[config.mk]
export PLATFORM = ihp-sg13g2
export DESIGN_NAME = waveform_capture
export DESIGN_NICKNAME = d
export VERILOG_FILES = /design/src/rtl/waveform_capture_pkg.sv /design/src/rtl/waveform_capture_peak_decimator.sv /design/src/rtl/waveform_capture.sv
export SDC_FILE = /design/constraint.sdc
export NUM_CORES = 1
export LEC_CHECK = 0
export BUFFER_PORTS_ARGS = -buffer_cell sg13g2_buf_2
export CAP_MARGIN = 30
export CELL_PAD_IN_SITES_DETAIL_PLACEMENT = 1
export CELL_PAD_IN_SITES_GLOBAL_PLACEMENT = 2
export CORE_ASPECT_RATIO = 0.5
export CORE_MARGIN = 22
export CORE_UTILIZATION = 25
export CTS_CLUSTER_DIAMETER = 40
export DETAILED_ROUTE_END_ITERATION = 10
export HOLD_SLACK_MARGIN = 0.1
export PLACE_DENSITY_LB_ADDON = 0.1
export SYNTH_ARGS = -nofsm -noshare
export SYNTH_HDL_FRONTEND = slang
export SYNTH_SLANG_ARGS = --single-unit
[constraint.sdc]
create_clock -name clk -period 1.6 [get_ports clk]
set_input_delay 0.24 -clock clk [delete_from_list [all_inputs] [get_ports clk]]
set_output_delay 0.24 -clock clk [all_outputs]
set_load 0.01 [all_outputs]
[src/rtl/waveform_capture_pkg.sv]
// -----------------------------------------------------------------------------
// waveform_capture_pkg
// Constants shared by the waveform write side and the display reader: the
// circular buffer geometry, the sample width, the capture state encoding,
// and a small unsigned-max helper.
// -----------------------------------------------------------------------------
package waveform_capture_pkg;

  // Circular waveform buffer: one stored sample per screen column.
  localparam int WF_DEPTH  = 1024;
  localparam int WF_ADDR_W = 10;

  // Heart-signal sample width.
  localparam int SAMPLE_W = 8;

  typedef logic [SAMPLE_W-1:0] sample_t;

  // Capture state encoding. The display side decodes these same values.
  localparam logic [1:0] ST_FILL   = 2'd0;
  localparam logic [1:0] ST_RUN    = 2'd1;
  localparam logic [1:0] ST_FROZEN = 2'd2;

  // Unsigned peak of two samples.
  function automatic sample_t max_u8(input sample_t a, input sample_t b);
    return (a > b) ? a : b;
  endfunction

endpackage

[src/rtl/waveform_capture_peak_decimator.sv]
// -----------------------------------------------------------------------------
// waveform_capture_peak_decimator
// Peak-decimates the sample stream: every DECIMATE accepted samples produce
// one commit carrying the largest value seen in that window.
//
// Ports:
//   clk            system clock
//   reset          asynchronous, active-high reset
//   i_en           accept samples this cycle (capture not frozen)
//   i_clear        discard the partial window on this edge
//   i_sample_valid one-cycle sample strobe
//   i_sample_in    unsigned sample value
//   o_commit       this cycle's strobe completes a window (combinational)
//   o_commit_data  peak of the completed window (valid with o_commit)
// -----------------------------------------------------------------------------
module waveform_capture_peak_decimator
  import waveform_capture_pkg::*;
#(
  parameter int DECIMATE = 4
) (
  input  logic    clk,
  input  logic    reset,
  input  logic    i_en,
  input  logic    i_clear,
  input  logic    i_sample_valid,
  input  sample_t i_sample_in,
  output logic    o_commit,
  output sample_t o_commit_data
);

  // Index of the last sample in a window. The counter never passes it, so an
  // equality test is enough; with DECIMATE=1 every strobe commits.
  localparam logic [7:0] LAST_IDX = 8'(DECIMATE - 1);

  logic [7:0] r_dec_cnt;
  sample_t    r_acc;

  logic    w_take;
  logic    w_more;
  sample_t w_peak;

  assign w_take = i_en & i_sample_valid;
  assign w_more = (r_dec_cnt != LAST_IDX);
  assign w_peak = max_u8(r_acc, i_sample_in);

  // The commit is reported in the strobe cycle itself; the top registers it,
  // which gives the one-cycle write latency. It does not depend on i_clear,
  // so a window completing as freeze arrives is still written.
  assign o_commit      = w_take & ~w_more;
  assign o_commit_data = w_peak;

  // NOTE: sequential state uses non-blocking assignments so every flop
  // samples pre-edge values, independent of block ordering.
  always_ff @(posedge clk or posedge reset) begin
    if (reset) begin
      r_dec_cnt <= '0;
      r_acc     <= '0;
    end else if (i_clear) begin
      r_dec_cnt <= '0;
      r_acc     <= '0;
    end else if (w_take) begin
      if (w_more) begin
        r_acc     <= w_peak;
        r_dec_cnt <= r_dec_cnt + 8'd1;
      end else begin
        r_acc     <= '0;
        r_dec_cnt <= '0;
      end
    end
  end

endmodule

[src/rtl/waveform_capture.sv]
// -----------------------------------------------------------------------------
// waveform_capture
// Write side of the scrolling waveform display. Peak-decimates the incoming
// sample stream, writes decimated samples into a circular dual-port BRAM and,
// at each frame start, publishes the oldest-sample address so the reader
// fetches column hcount at (frame_base_adr + hcount) mod DEPTH without tearing.
//
// Ports:
//   clk            system clock
//   reset          asynchronous, active-high reset
//   sample_in      unsigned sample value
//   sample_valid   one-cycle sample strobe
//   freeze         level; high stops writing and holds the buffer
//   vsync          VGA frame sync; rising edge is the frame boundary
//   bram_we        single-cycle BRAM write enable
//   bram_wr_adr    BRAM write address
//   bram_wr_data   BRAM write data
//   frame_base_adr oldest-sample address, stable for the whole frame
//   fill_level     samples stored, saturating at DEPTH
//   wrapped        buffer has filled at least once
//   frozen         capture is in the FROZEN state
// -----------------------------------------------------------------------------
module waveform_capture
  import waveform_capture_pkg::*;
#(
  parameter int DEPTH    = WF_DEPTH,
  parameter int ADDR_W   = WF_ADDR_W,
  parameter int DECIMATE = 4
) (
  input  logic              clk,
  input  logic              reset,
  input  logic [SAMPLE_W-1:0] sample_in,
  input  logic              sample_valid,
  input  logic              freeze,
  input  logic              vsync,
  output logic              bram_we,
  output logic [ADDR_W-1:0] bram_wr_adr,
  output logic [SAMPLE_W-1:0] bram_wr_data,
  output logic [ADDR_W-1:0] frame_base_adr,
  output logic [ADDR_W:0]   fill_level,
  output logic              wrapped,
  output logic              frozen
);

  localparam logic [ADDR_W-1:0] LAST_ADR = ADDR_W'(DEPTH - 1);
  localparam logic [ADDR_W:0]   FULL_LVL = (ADDR_W + 1)'(DEPTH);

  logic [1:0]          r_state;
  logic                r_frozen;
  logic [ADDR_W-1:0]   r_wr_ptr;
  logic [ADDR_W:0]     r_fill_level;
  logic                r_wrapped;
  logic                r_vsync_d;
  logic [ADDR_W-1:0]   r_frame_base;
  logic                r_bram_we;
  logic [ADDR_W-1:0]   r_bram_adr;
  sample_t             r_bram_data;

  logic       w_active;
  logic       w_clear;
  logic       w_commit;
  sample_t    w_commit_data;
  logic       w_wrap_hit;
  logic       w_vsync_rise;
  logic [1:0] w_state_nxt;

  // Samples are accepted in FILL and RUN. The partial window is dropped on
  // the edge freeze is first seen and held empty for the whole freeze.
  assign w_active = (r_state != ST_FROZEN);
  assign w_clear  = ~w_active | freeze;

  waveform_capture_peak_decimator #(
    .DECIMATE (DECIMATE)
  ) u_peak_decimator (
    .clk            (clk),
    .reset          (reset),
    .i_en           (w_active),
    .i_clear        (w_clear),
    .i_sample_valid (sample_valid),
    .i_sample_in    (sample_in),
    .o_commit       (w_commit),
    .o_commit_data  (w_commit_data)
  );

  // The write landing on the last address is what first fills the buffer.
  assign w_wrap_hit   = w_commit & (r_wr_ptr == LAST_ADR);
  assign w_vsync_rise = vsync & ~r_vsync_d;

  // NOTE: every signal written in always_comb gets a default first, so no
  // path through the case leaves it unassigned and infers a latch.
  always_comb begin
    w_state_nxt = r_state;
    case (r_state)
      ST_FILL: begin
        if (freeze)          w_state_nxt = ST_FROZEN;
        else if (w_wrap_hit) w_state_nxt = ST_RUN;
      end
      ST_RUN: begin
        if (freeze) w_state_nxt = ST_FROZEN;
      end
      ST_FROZEN: begin
        // No write can land while frozen, so r_wrapped is already current.
        if (!freeze) w_state_nxt = r_wrapped ? ST_RUN : ST_FILL;
      end
      default: w_state_nxt = ST_FILL;
    endcase
  end

  always_ff @(posedge clk or posedge reset) begin
    if (reset) begin
      r_state  <= ST_FILL;
      r_frozen <= 1'b0;
    end else begin
      r_state  <= w_state_nxt;
      r_frozen <= (w_state_nxt == ST_FROZEN);
    end
  end

  // Write port: the commit strobe becomes a one-cycle pulse at the old
  // pointer while the pointer advances on the same edge.
  always_ff @(posedge clk or posedge reset) begin
    if (reset) begin
      r_bram_we    <= 1'b0;
      r_bram_adr   <= '0;
      r_bram_data  <= '0;
      r_wr_ptr     <= '0;
      r_fill_level <= '0;
      r_wrapped    <= 1'b0;
    end else begin
      r_bram_we <= w_commit;
      if (w_commit) begin
        r_bram_adr  <= r_wr_ptr;
        r_bram_data <= w_commit_data;
        r_wr_ptr    <= r_wr_ptr + ADDR_W'(1);
        if (r_fill_level != FULL_LVL) begin
          r_fill_level <= r_fill_level + (ADDR_W + 1)'(1);
        end
        if (w_wrap_hit) begin
          r_wrapped <= 1'b1;
        end
      end
    end
  end

  // Frame base: sampled from the pre-increment pointer, so a write on the
  // same edge only shows up in the next frame. Before the first wrap the
  // oldest sample is always at address 0.
  always_ff @(posedge clk or posedge reset) begin
    if (reset) begin
      r_vsync_d    <= 1'b0;
      r_frame_base <= '0;
    end else begin
      r_vsync_d <= vsync;
      if (w_vsync_rise) begin
        r_frame_base <= r_wrapped ? r_wr_ptr : '0;
      end
    end
  end

  assign bram_we        = r_bram_we;
  assign bram_wr_adr    = r_bram_adr;
  assign bram_wr_data   = r_bram_data;
  assign frame_base_adr = r_frame_base;
  assign fill_level     = r_fill_level;
  assign wrapped        = r_wrapped;
  assign frozen         = r_frozen;

endmodule

==> results.yml, run 1 <==
global_route:
  use_metal4: 0
  gr-usage-metal2: 0.0981
  grt_pass1_vias: 2577
  grt.metal3_usage: 0.0654
  grt.overflow.total: 0
  grt_pass1_wl_um: 17900
  grt_usage: 0.0400
  grt_max_degree: 17
  grt_antenna_before_repair: 0
  top_usage_layer: "Metal2"
clocking:
  tritoncts: "done"
  cts_sinks: 70
  cts_root_buffer: "buf_8"
  cts_max_level: 4
  cts_buffer_depth: 2
  cts_made_buffers: 17
  clock_latency_ns: 0.29
  clkSlewWorstSetupHoldPaths_ns: 0.03
finish:
  flow.area_growth_from_synthesis_pct: 24.3
  diodes: 0
  final_cell_area_um2: 7320
  drive_gt1_frac: 0.217
  nNetsFinal: 406
  utilization: 0.319
timing:
  timing.fmax_ghz: 0.702
  worst-slew-pin-transition_ns: 0.364
  post-route-period-util: 0.890
  slew_viol_final: 0
  drv_fanout: 1
  grt_setup_unrepaired: "no"
  maxSlewHeadroom: 0.855
  fin_setup_tns_ns: 0
  hold_viol: 0
  finalClockSkew_ns: 0.00622
  setup_viol: 0
  whs_ns: 0.145
  min_period_ns: 1.42
die:
  die_x_um: 261
  taps: 0
  pin_count: 55
  rows: 28
  die_area_um2: 39800
  core_area_um2: 23000
  die_y_um: 153
  initial_utilization: 0.256
power_and_ir_drop:
  total_leakage_power_nw: 994
  power_density_nw_per_um2: 647
  power_mw: 4.74
  vdd_drop_max_uv: 8950
min_path:
  hold_class: "input port to flip-flop"
drt:
  drt_iter0_markers: 57
  remaining_drc_errors: 0
  wl_per_cell_um: 28.9
  metal2_length_um: 6460
  totalWireLength_um: 11600
  dr_wl_metal3_um: 5130
  wl_metal4_um: 0
  detail-route-antenna-nets: 0
  dr_total_vias: 2338
  drtPass1Iterations: 6
  viasPerCell: 5.83
yosys:
  synth_top_area_share: 0.582
  ys_warn_count: 1
  avgSynthCellArea_um2: 19.4
  ys_ff_latch: 70
  yosysSeqAreaShare: 0.582
  synth_largest_area_cell: "dfrbpq_1"
  syn_inst: 303
  syn-num-nets: 316
  ys_types: 31
  syn_area_um2: 5890
  ys_top_cells_by_area: "dfrbpq_1, mux2_1, nand2_1"
critical_path:
  worstPathMaxFanout: 4
  end_kind: "flip-flop"
  start_kind: "flip-flop"
  critPathRequiredTime_ns: 1.77
  crit_arrival_ns: 1.60
  criticalPathCategory: "flip-flop to flip-flop"
placement:
  place_hpwl_um: 8910
  place_area_um2: 6480
  port_buffers: 54
  gp_congestion: 0.485
job:
  maxCapViolations: 0
run_status:
  violations: "fanout limit"
  status: "finished with violations"
-- registers in the layout, indices dropped and copies added, names as in the netlist, 8 cells and up --
register and cells:
r_wr_ptr 10, u_peak_decimator.r_acc 8, fill_level 11, bram_wr_adr 10, bram_wr_data 8, frame_base_adr 10, u_peak_decimator.r_dec_cnt 8
-- layer usage --
metal | vias to the layer above | share of wire
Metal1 | 1273 | -
Metal2 | 1063 | 0.56
Metal3 | 2 | 0.44
Metal4 | 0 | 0
Metal5 | - | 0
-- cells in the final DEF (no fill, tap or decap), types with 7 or more instances in the layout --
cell type	instances
o21ai_1	19
xor2_1	13
xnor2_1	21
buf_16	16
nand2_1	45
a21oi_1	9
mux2_1	20
nand2b_1	7
buf_1	17
nand3_1	16
nor2_1	16
dfrbpq_1	70
inv_1	22
buf_2	60
-- logic make-up after synthesis --
| group | share of synthesized area |
|---|---|
| buffers and inverters | 0.0246 |
| muxes | 0.0616 |
| AOI/OAI and AO/OA | 0.0570 |
| xor gates and xnor gates | 0.0838 |
| DFF | 0.582 |
| and+or+nand+nor | 0.191 |
-- where the power goes --
group | switching [mW] | internal [mW]
logic | 0.0988 | 0.0701
clock network | 0.622 | 1.51
registers | 0.0213 | 2.41
-- final timing paths --
check	from	end	slack (ns)	depth (start not counted)
max	u_peak_decimator.r_dec_cnt[5]$_DFFE_PP0P_	fill_level[10]$_DFFE_PP0P_	0.18	6
min	sample_in[1]	u_peak_decimator.r_acc[1]$_DFFE_PP0P_	0.15	3
max reg2reg	u_peak_decimator.r_dec_cnt[5]$_DFFE_PP0P_	fill_level[10]$_DFFE_PP0P_	0.18	6
min reg2reg	frame_base_adr[7]$_DFFE_PP0P_	frame_base_adr[7]$_DFFE_PP0P_	0.28	2
max in group asynchronous	reset	bram_we$_DFF_PP0_	0.91	4
min in group asynchronous	reset	frame_base_adr[2]$_DFFE_PP0P_	0.22	2
-- what timing repair did --
| item | in CTS | in global routing |
|---|---|---|
| setup buffers | 0 | 0 |
| gates resized for setup | 0 | 1 |
| hold buffers | 2 | 0 |
| endpoints found under the hold margin | 2 | 0 |
| endpoints found under the setup margin | 0 | 1 |
-- worst max-delay path, cell delays in order (launching register included) --
cell and delay (ns):
dfrbpq_1 0.21, nor4_2 0.19, nand3b_1 0.24, nor4_2 0.27, and4_1 0.24, nand2_2 0.06
xnor2_1 0.09
-- per-stage QoR --
stage / setup slack, ns / instances
finish: 0.176 / 401
CTS: 0.120 / 401
detailed placement: 0.0658 / 372
floorplan: 0.358 / 303
global placement: 0.109 / 372
global route: 0.0143 / 401
-- cell type report --
type / instances / area (um2)
timing repair buffer: 79 / 700
multi-input combinational: 212 / 2320
fill: 1596 / 15600
sequential: 70 / 3430
clock buffer: 17 / 749
clock inverter: 10 / 54.4
inverter: 13 / 72.6
-- cell usage after synthesis --
cell	count
a21o_1	1
a21oi_1	9
a21oi_2	1
a221oi_1	3
a22oi_1	1
and2_1	3
and3_1	2
and4_1	3
and4_2	1
buf_1	5
buf_2	1
buf_4	2
dfrbpq_1	70
inv_1	13
mux2_1	20
nand2_1	45
nand2_2	1
nand2b_1	7
nand3_1	16
nand3b_1	1
nand4_1	4
nor2_1	16
nor2b_1	6
nor3_1	6
nor3_2	3
nor4_1	3
nor4_2	3
o21ai_1	19
or2_1	4
xnor2_1	21
xor2_1	13
No activity file was read; power rests on OpenSTA's default activity.
==> run 2, diff against run 1 <==
==> constraint.sdc (replaced) <==
create_clock -name clk -period 1.6 [get_ports clk]
set_input_delay 0.08 -clock clk [delete_from_list [all_inputs] [get_ports clk]]
set_output_delay 0.08 -clock clk [all_outputs]
set_load 0.01 [all_outputs]
==> results.yml, run 2 (synthesis gave the netlist of run 1 again) <==
run_status:
  status: "finished with violations"
  violations: "fanout limit"
timing:
  fin_setup_tns_ns: 0
  setup_viol: 0
  grt_setup_unrepaired: "no"
  drv_fanout: 1
  timing.fmax_ghz: 0.668
  min_period_ns: 1.50
  timing.final.ws_setup_ns: 0.103
  hold_viol: 0
  slew_viol_final: 0
  worst-slew-pin-transition_ns: 0.327
  maxSlewHeadroom: 0.870
  post-route-period-util: 0.936
  finalClockSkew_ns: 0.0110
die:
  core_area_um2: 23000
  rows: 28
  initial_utilization: 0.256
  pin_count: 55
  die_x_um: 261
  taps: 0
  die_area_um2: 39800
  die_y_um: 153
finish:
  utilization: 0.326
  final_common_cell: "dfrbpq_1"
  diodes: 0
  flow.area_growth_from_synthesis_pct: 27.0
  fill_cells: 1586
  seq_area_um2: 3430
  multi_input_area_um2: 2320
  most-common-layout-cells: "dfrbpq_1, buf_2, nand2_1"
  drive_gt1_frac: 0.202
  nNetsFinal: 416
  largest_reg_flops: 11
global_route:
  grt_pass1_wl_um: 18300
  grt_usage: 0.0405
  gr-usage-metal2: 0.0964
  use_metal4: 0
  grt.overflow.total: 0
  grt.metal3_usage: 0.0687
  top_usage_layer: "Metal2"
  grt_pass1_vias: 2723
  grt_max_degree: 17
  grt_antenna_before_repair: 0
placement:
  dp_worst_setup_slack_ns: 0.116
  place_hpwl_um: 8900
  port_buffers: 54
  gp_congestion: 0.485
power_and_ir_drop:
  power_frac_comb: 0.038
  p_clk_frac: 0.450
  internal_power_mw: 4.01
  power.share.switching: 0.158
  vdd_drop_max_uv: 6150
  power_density_nw_per_um2: 637
  sequentialPowerShare: 0.512
  power_switching_uw: 751
  total_leakage_power_nw: 988
drt:
  wl_per_cell_um: 28.4
  remaining_drc_errors: 0
  dr_total_vias: 2364
  drt_iter0_markers: 68
  totalWireLength_um: 11700
  detail-route-antenna-nets: 0
  drtPass1Iterations: 3
  viasPerCell: 5.75
critical_path:
  slowest_delay_ns: 0.36
  cp_common_cell: "nand3_1"
  crit_path_top_delay_cell: "dlygate4sd3_1"
  crit_buf_inv: 2
  worstPathMaxFanout: 7
  critPathRequiredTime_ns: 1.74
  critical-path-top-delay-family: "simple AND/OR/NAND/NOR gates"
  criticalPathCategory: "input port to flip-flop"
  crit_arrival_ns: 1.64
  crit_path_cell_trace: "dlygate4sd3_1 > buf_2 > nand3_1 > nor3_2 > and4_2 > and4_1 > nand3_1 > a221oi_1"
  start_kind: "input port"
  end_kind: "flip-flop"
clocking:
  clkSlewWorstSetupHoldPaths_ns: 0.03
  tritoncts: "done"
  cts_made_buffers: 17
  cts_max_level: 4
  cts_buffer_depth: 2
  clock_latency_ns: 0.29
  cts_sinks: 70
  cts_root_buffer: "buf_8"
job:
  maxCapViolations: 0
min_path:
  hold_class: "input port to flip-flop"
-- run 2: cell types whose count changed in the layout (fill, tap and decap cells not counted), sizes merged --
| cell | before | now |
|---|---|---|
| dlygate4sd3 | 2 | 12 |
-- run 2: layer usage --
metal	vias up	wire (um)
Metal5	-	0
Metal4	0	6
Metal3	2	5250
Metal2	1071	6410
Metal1	1291	-
-- run 2: worst reg2reg max path, stage delays in order, from the launching register on --
cell and delay [ns]:
dfrbpq_1 0.23, nand3_1 0.18, nor3_2 0.13, and4_2 0.25
and4_1 0.22, nand3_1 0.14, a221oi_1 0.17
-- run 2: what timing repair did --
action / 4_1_cts / 5_1_grt
resized for setup: 0 / 0
endpoints found under the hold margin: 21 / 0
setup buffers: 0 / 0
hold buffers: 12 / 0
-- run 2: per-stage QoR --
step	total power [mW]	hold slack, ns	cell area, um2	instances
global placement	2.62	0.179	6480	372
detailed placement	2.63	0.182	6480	372
global route	4.92	0.233	7480	411
CTS	4.82	0.232	7480	411
floorplan	2.55	0.112	5890	303
finish	4.76	0.258	7480	411
-- run 2: area by class of cell --
cell class                      instances  area share
Sequential cell                        70       0.459
Inverter                               13     0.00946
Clock buffer                           17       0.100
Multi-Input combinational cell        212       0.310
Clock inverter                         10     0.00728
Timing Repair Buffer                   89       0.115
-- run 2: final timing paths --
check | start | slack [ns] | to | cells past startpoint
worst max register to register | u_peak_decimator.r_dec_cnt[0]$_DFFE_PP0P_ | 0.14 | r_state[0]$_DFF_PP0_ | 6
worst max-delay path | sample_valid | 0.10 | r_state[0]$_DFF_PP0_ | 8
worst min-delay path | vsync | 0.26 | r_vsync_d$_DFF_PP0_ | 2
max in group asynchronous | reset | 0.66 | u_peak_decimator.r_dec_cnt[3]$_DFFE_PP0P_ | 5
worst min register to register | frame_base_adr[8]$_DFFE_PP0P_ | 0.28 | frame_base_adr[8]$_DFFE_PP0P_ | 2
min in group asynchronous | reset | 0.46 | bram_wr_data[6]$_DFFE_PP0P_ | 3
-- run 2: power by group through the flow --
stage	Clock [mW]	Combinational [mW]	Sequential, mW
floorplan	0	0.0934	2.46
finish	2.14	0.183	2.43
global route	2.28	0.205	2.44
detailed placement	0	0.170	2.46
global placement	0	0.168	2.45
CTS	2.20	0.189	2.43
==> run 3, diff against run 2 <==
==> constraint.sdc (replaced) <==
create_clock -name clk -period 1.6 [get_ports clk]
set_input_delay 0.32 -clock clk [delete_from_list [all_inputs] [get_ports clk]]
set_output_delay 0.32 -clock clk [all_outputs]
set_load 0.01 [all_outputs]
==> results.yml, run 3 (synthesis gave the netlist of run 1 again) <==
drt:
  metal2_length_um: 6600
  dr_wl_metal3_um: 5200
  totalWireLength_um: 11900
  drtPass1Iterations: 4
  drt_iter0_markers: 56
  wl_metal4_um: 56
  wl_per_cell_um: 29.4
  viasPerCell: 5.90
  remaining_drc_errors: 0
  dr_total_vias: 2385
  detail-route-antenna-nets: 0
run_status:
  violations: "fanout limit"
  status: "finished with violations"
timing:
  slew_viol_final: 0
  drv_fanout: 1
  maxSlewHeadroom: 0.867
  grt_setup_unrepaired: "no"
  fin_setup_tns_ns: 0
  setup_viol: 0
  timing.fmax_ghz: 0.695
  post-route-period-util: 0.900
  worst-slew-pin-transition_ns: 0.333
  finalClockSkew_ns: 0.0126
  hold_viol: 0
  min_period_ns: 1.44
  whs_ns: 0.175
finish:
  final_common_cell: "dfrbpq_1"
  flow.area_growth_from_synthesis_pct: 24.8
  diodes: 0
  largest_reg_flops: 11
  most-common-layout-cells: "dfrbpq_1, buf_2, nand2_1"
  fill_cells: 1611
  nNetsFinal: 409
  utilization: 0.320
  drive_gt1_frac: 0.215
critical_path:
  worstPathMaxFanout: 7
  crit_arrival_ns: 1.61
  critPathRequiredTime_ns: 1.77
  criticalPathCategory: "flip-flop to flip-flop"
  end_kind: "flip-flop"
  start_kind: "flip-flop"
placement:
  port_buffers: 54
  gp_congestion: 0.485
  place_hpwl_um: 9030
clocking:
  cts_root_buffer: "buf_8"
  clkSlewWorstSetupHoldPaths_ns: 0.03
  tritoncts: "done"
  ctsResizeCount: 0
  cts_buffer_depth: 2
  cts_made_buffers: 17
  cts_setup_buffers: 0
  clock_latency_ns: 0.30
  cts_max_level: 4
  cts_sinks: 70
power_and_ir_drop:
  total_leakage_power_nw: 989
  power_density_nw_per_um2: 646
  vdd_drop_max_uv: 14200
  power_mw: 4.75
die:
  rows: 28
  die_area_um2: 39800
  die_x_um: 261
  core_area_um2: 23000
  taps: 0
  initial_utilization: 0.256
  die_y_um: 153
  pin_count: 55
global_route:
  grt_antenna_before_repair: 0
  grt_max_degree: 17
  grt_pass1_wl_um: 18500
  grt_usage: 0.0411
  grt.overflow.total: 0
  grt_pass1_vias: 2603
job:
  maxCapViolations: 0
min_path:
  hold_class: "input port to flip-flop"
-- run 3: layout make-up --
type	count	area [um2]	area share
multi-input combinational	212	2320	0.315
inverter	13	72.6	0.00988
timing repair buffer	82	728	0.0990
sequential	70	3430	0.467
clock buffer	17	749	0.102
clock inverter	10	54.4	0.00741
-- run 3: timing repair --
item | CTS | global route
hold buffers | 1 | 0
hold endpoints to repair | 1 | 0
setup endpoints to repair | 0 | 0
-- run 3: metal layers --
layer,vias to the layer above,share of wire,GRT usage
Metal2,1090,0.56,0.100
Metal3,12,0.44,0.0675
Metal4,0,0.0047,0
Metal5,-,0,0
Metal1,1283,-,-
-- run 3: report_power, final --
group          total [mW]  switching (mW)  internal, mW
logic               0.173          0.0995        0.0733
registers            2.44          0.0224          2.41
clock network        2.14           0.624          1.51
-- run 3: through the flow --
step	std cells	cell area [um2]	setup WS [ns]
floorplan	303	5890	0.278
detailed placement	376	6530	0.0417
global route	404	7350	0.00630
CTS	404	7350	0.126
global placement	376	6530	0.0537
finish	404	7350	0.160
-- run 3: critical path, stage by stage, from the launching register on --
cell	delay, ns
dfrbpq_1	0.21
nor4_2	0.18
nand3b_1	0.25
nor2_1	0.18
buf_2	0.18
buf_2	0.14
nand2_1	0.09
xnor2_1	0.10
-- run 3: final timing paths --
check                                                     startpoint                             to  slack (ns)  depth (start not counted)
setup / recovery           u_peak_decimator.r_dec_cnt[5]$_DFFE_PP0P_        r_wr_ptr[1]$_DFFE_PP0P_        0.16                          7
hold / removal                                                freeze           r_state[0]$_DFF_PP0_        0.18                          2
setup reg to reg           u_peak_decimator.r_dec_cnt[5]$_DFFE_PP0P_        r_wr_ptr[1]$_DFFE_PP0P_        0.16                          7
hold reg to reg                        frame_base_adr[8]$_DFFE_PP0P_  frame_base_adr[8]$_DFFE_PP0P_        0.28                          2
max in group asynchronous                                      reset  frame_base_adr[9]$_DFFE_PP0P_        0.84                          4
min in group asynchronous                                      reset        r_wr_ptr[4]$_DFFE_PP0P_        0.43                          3
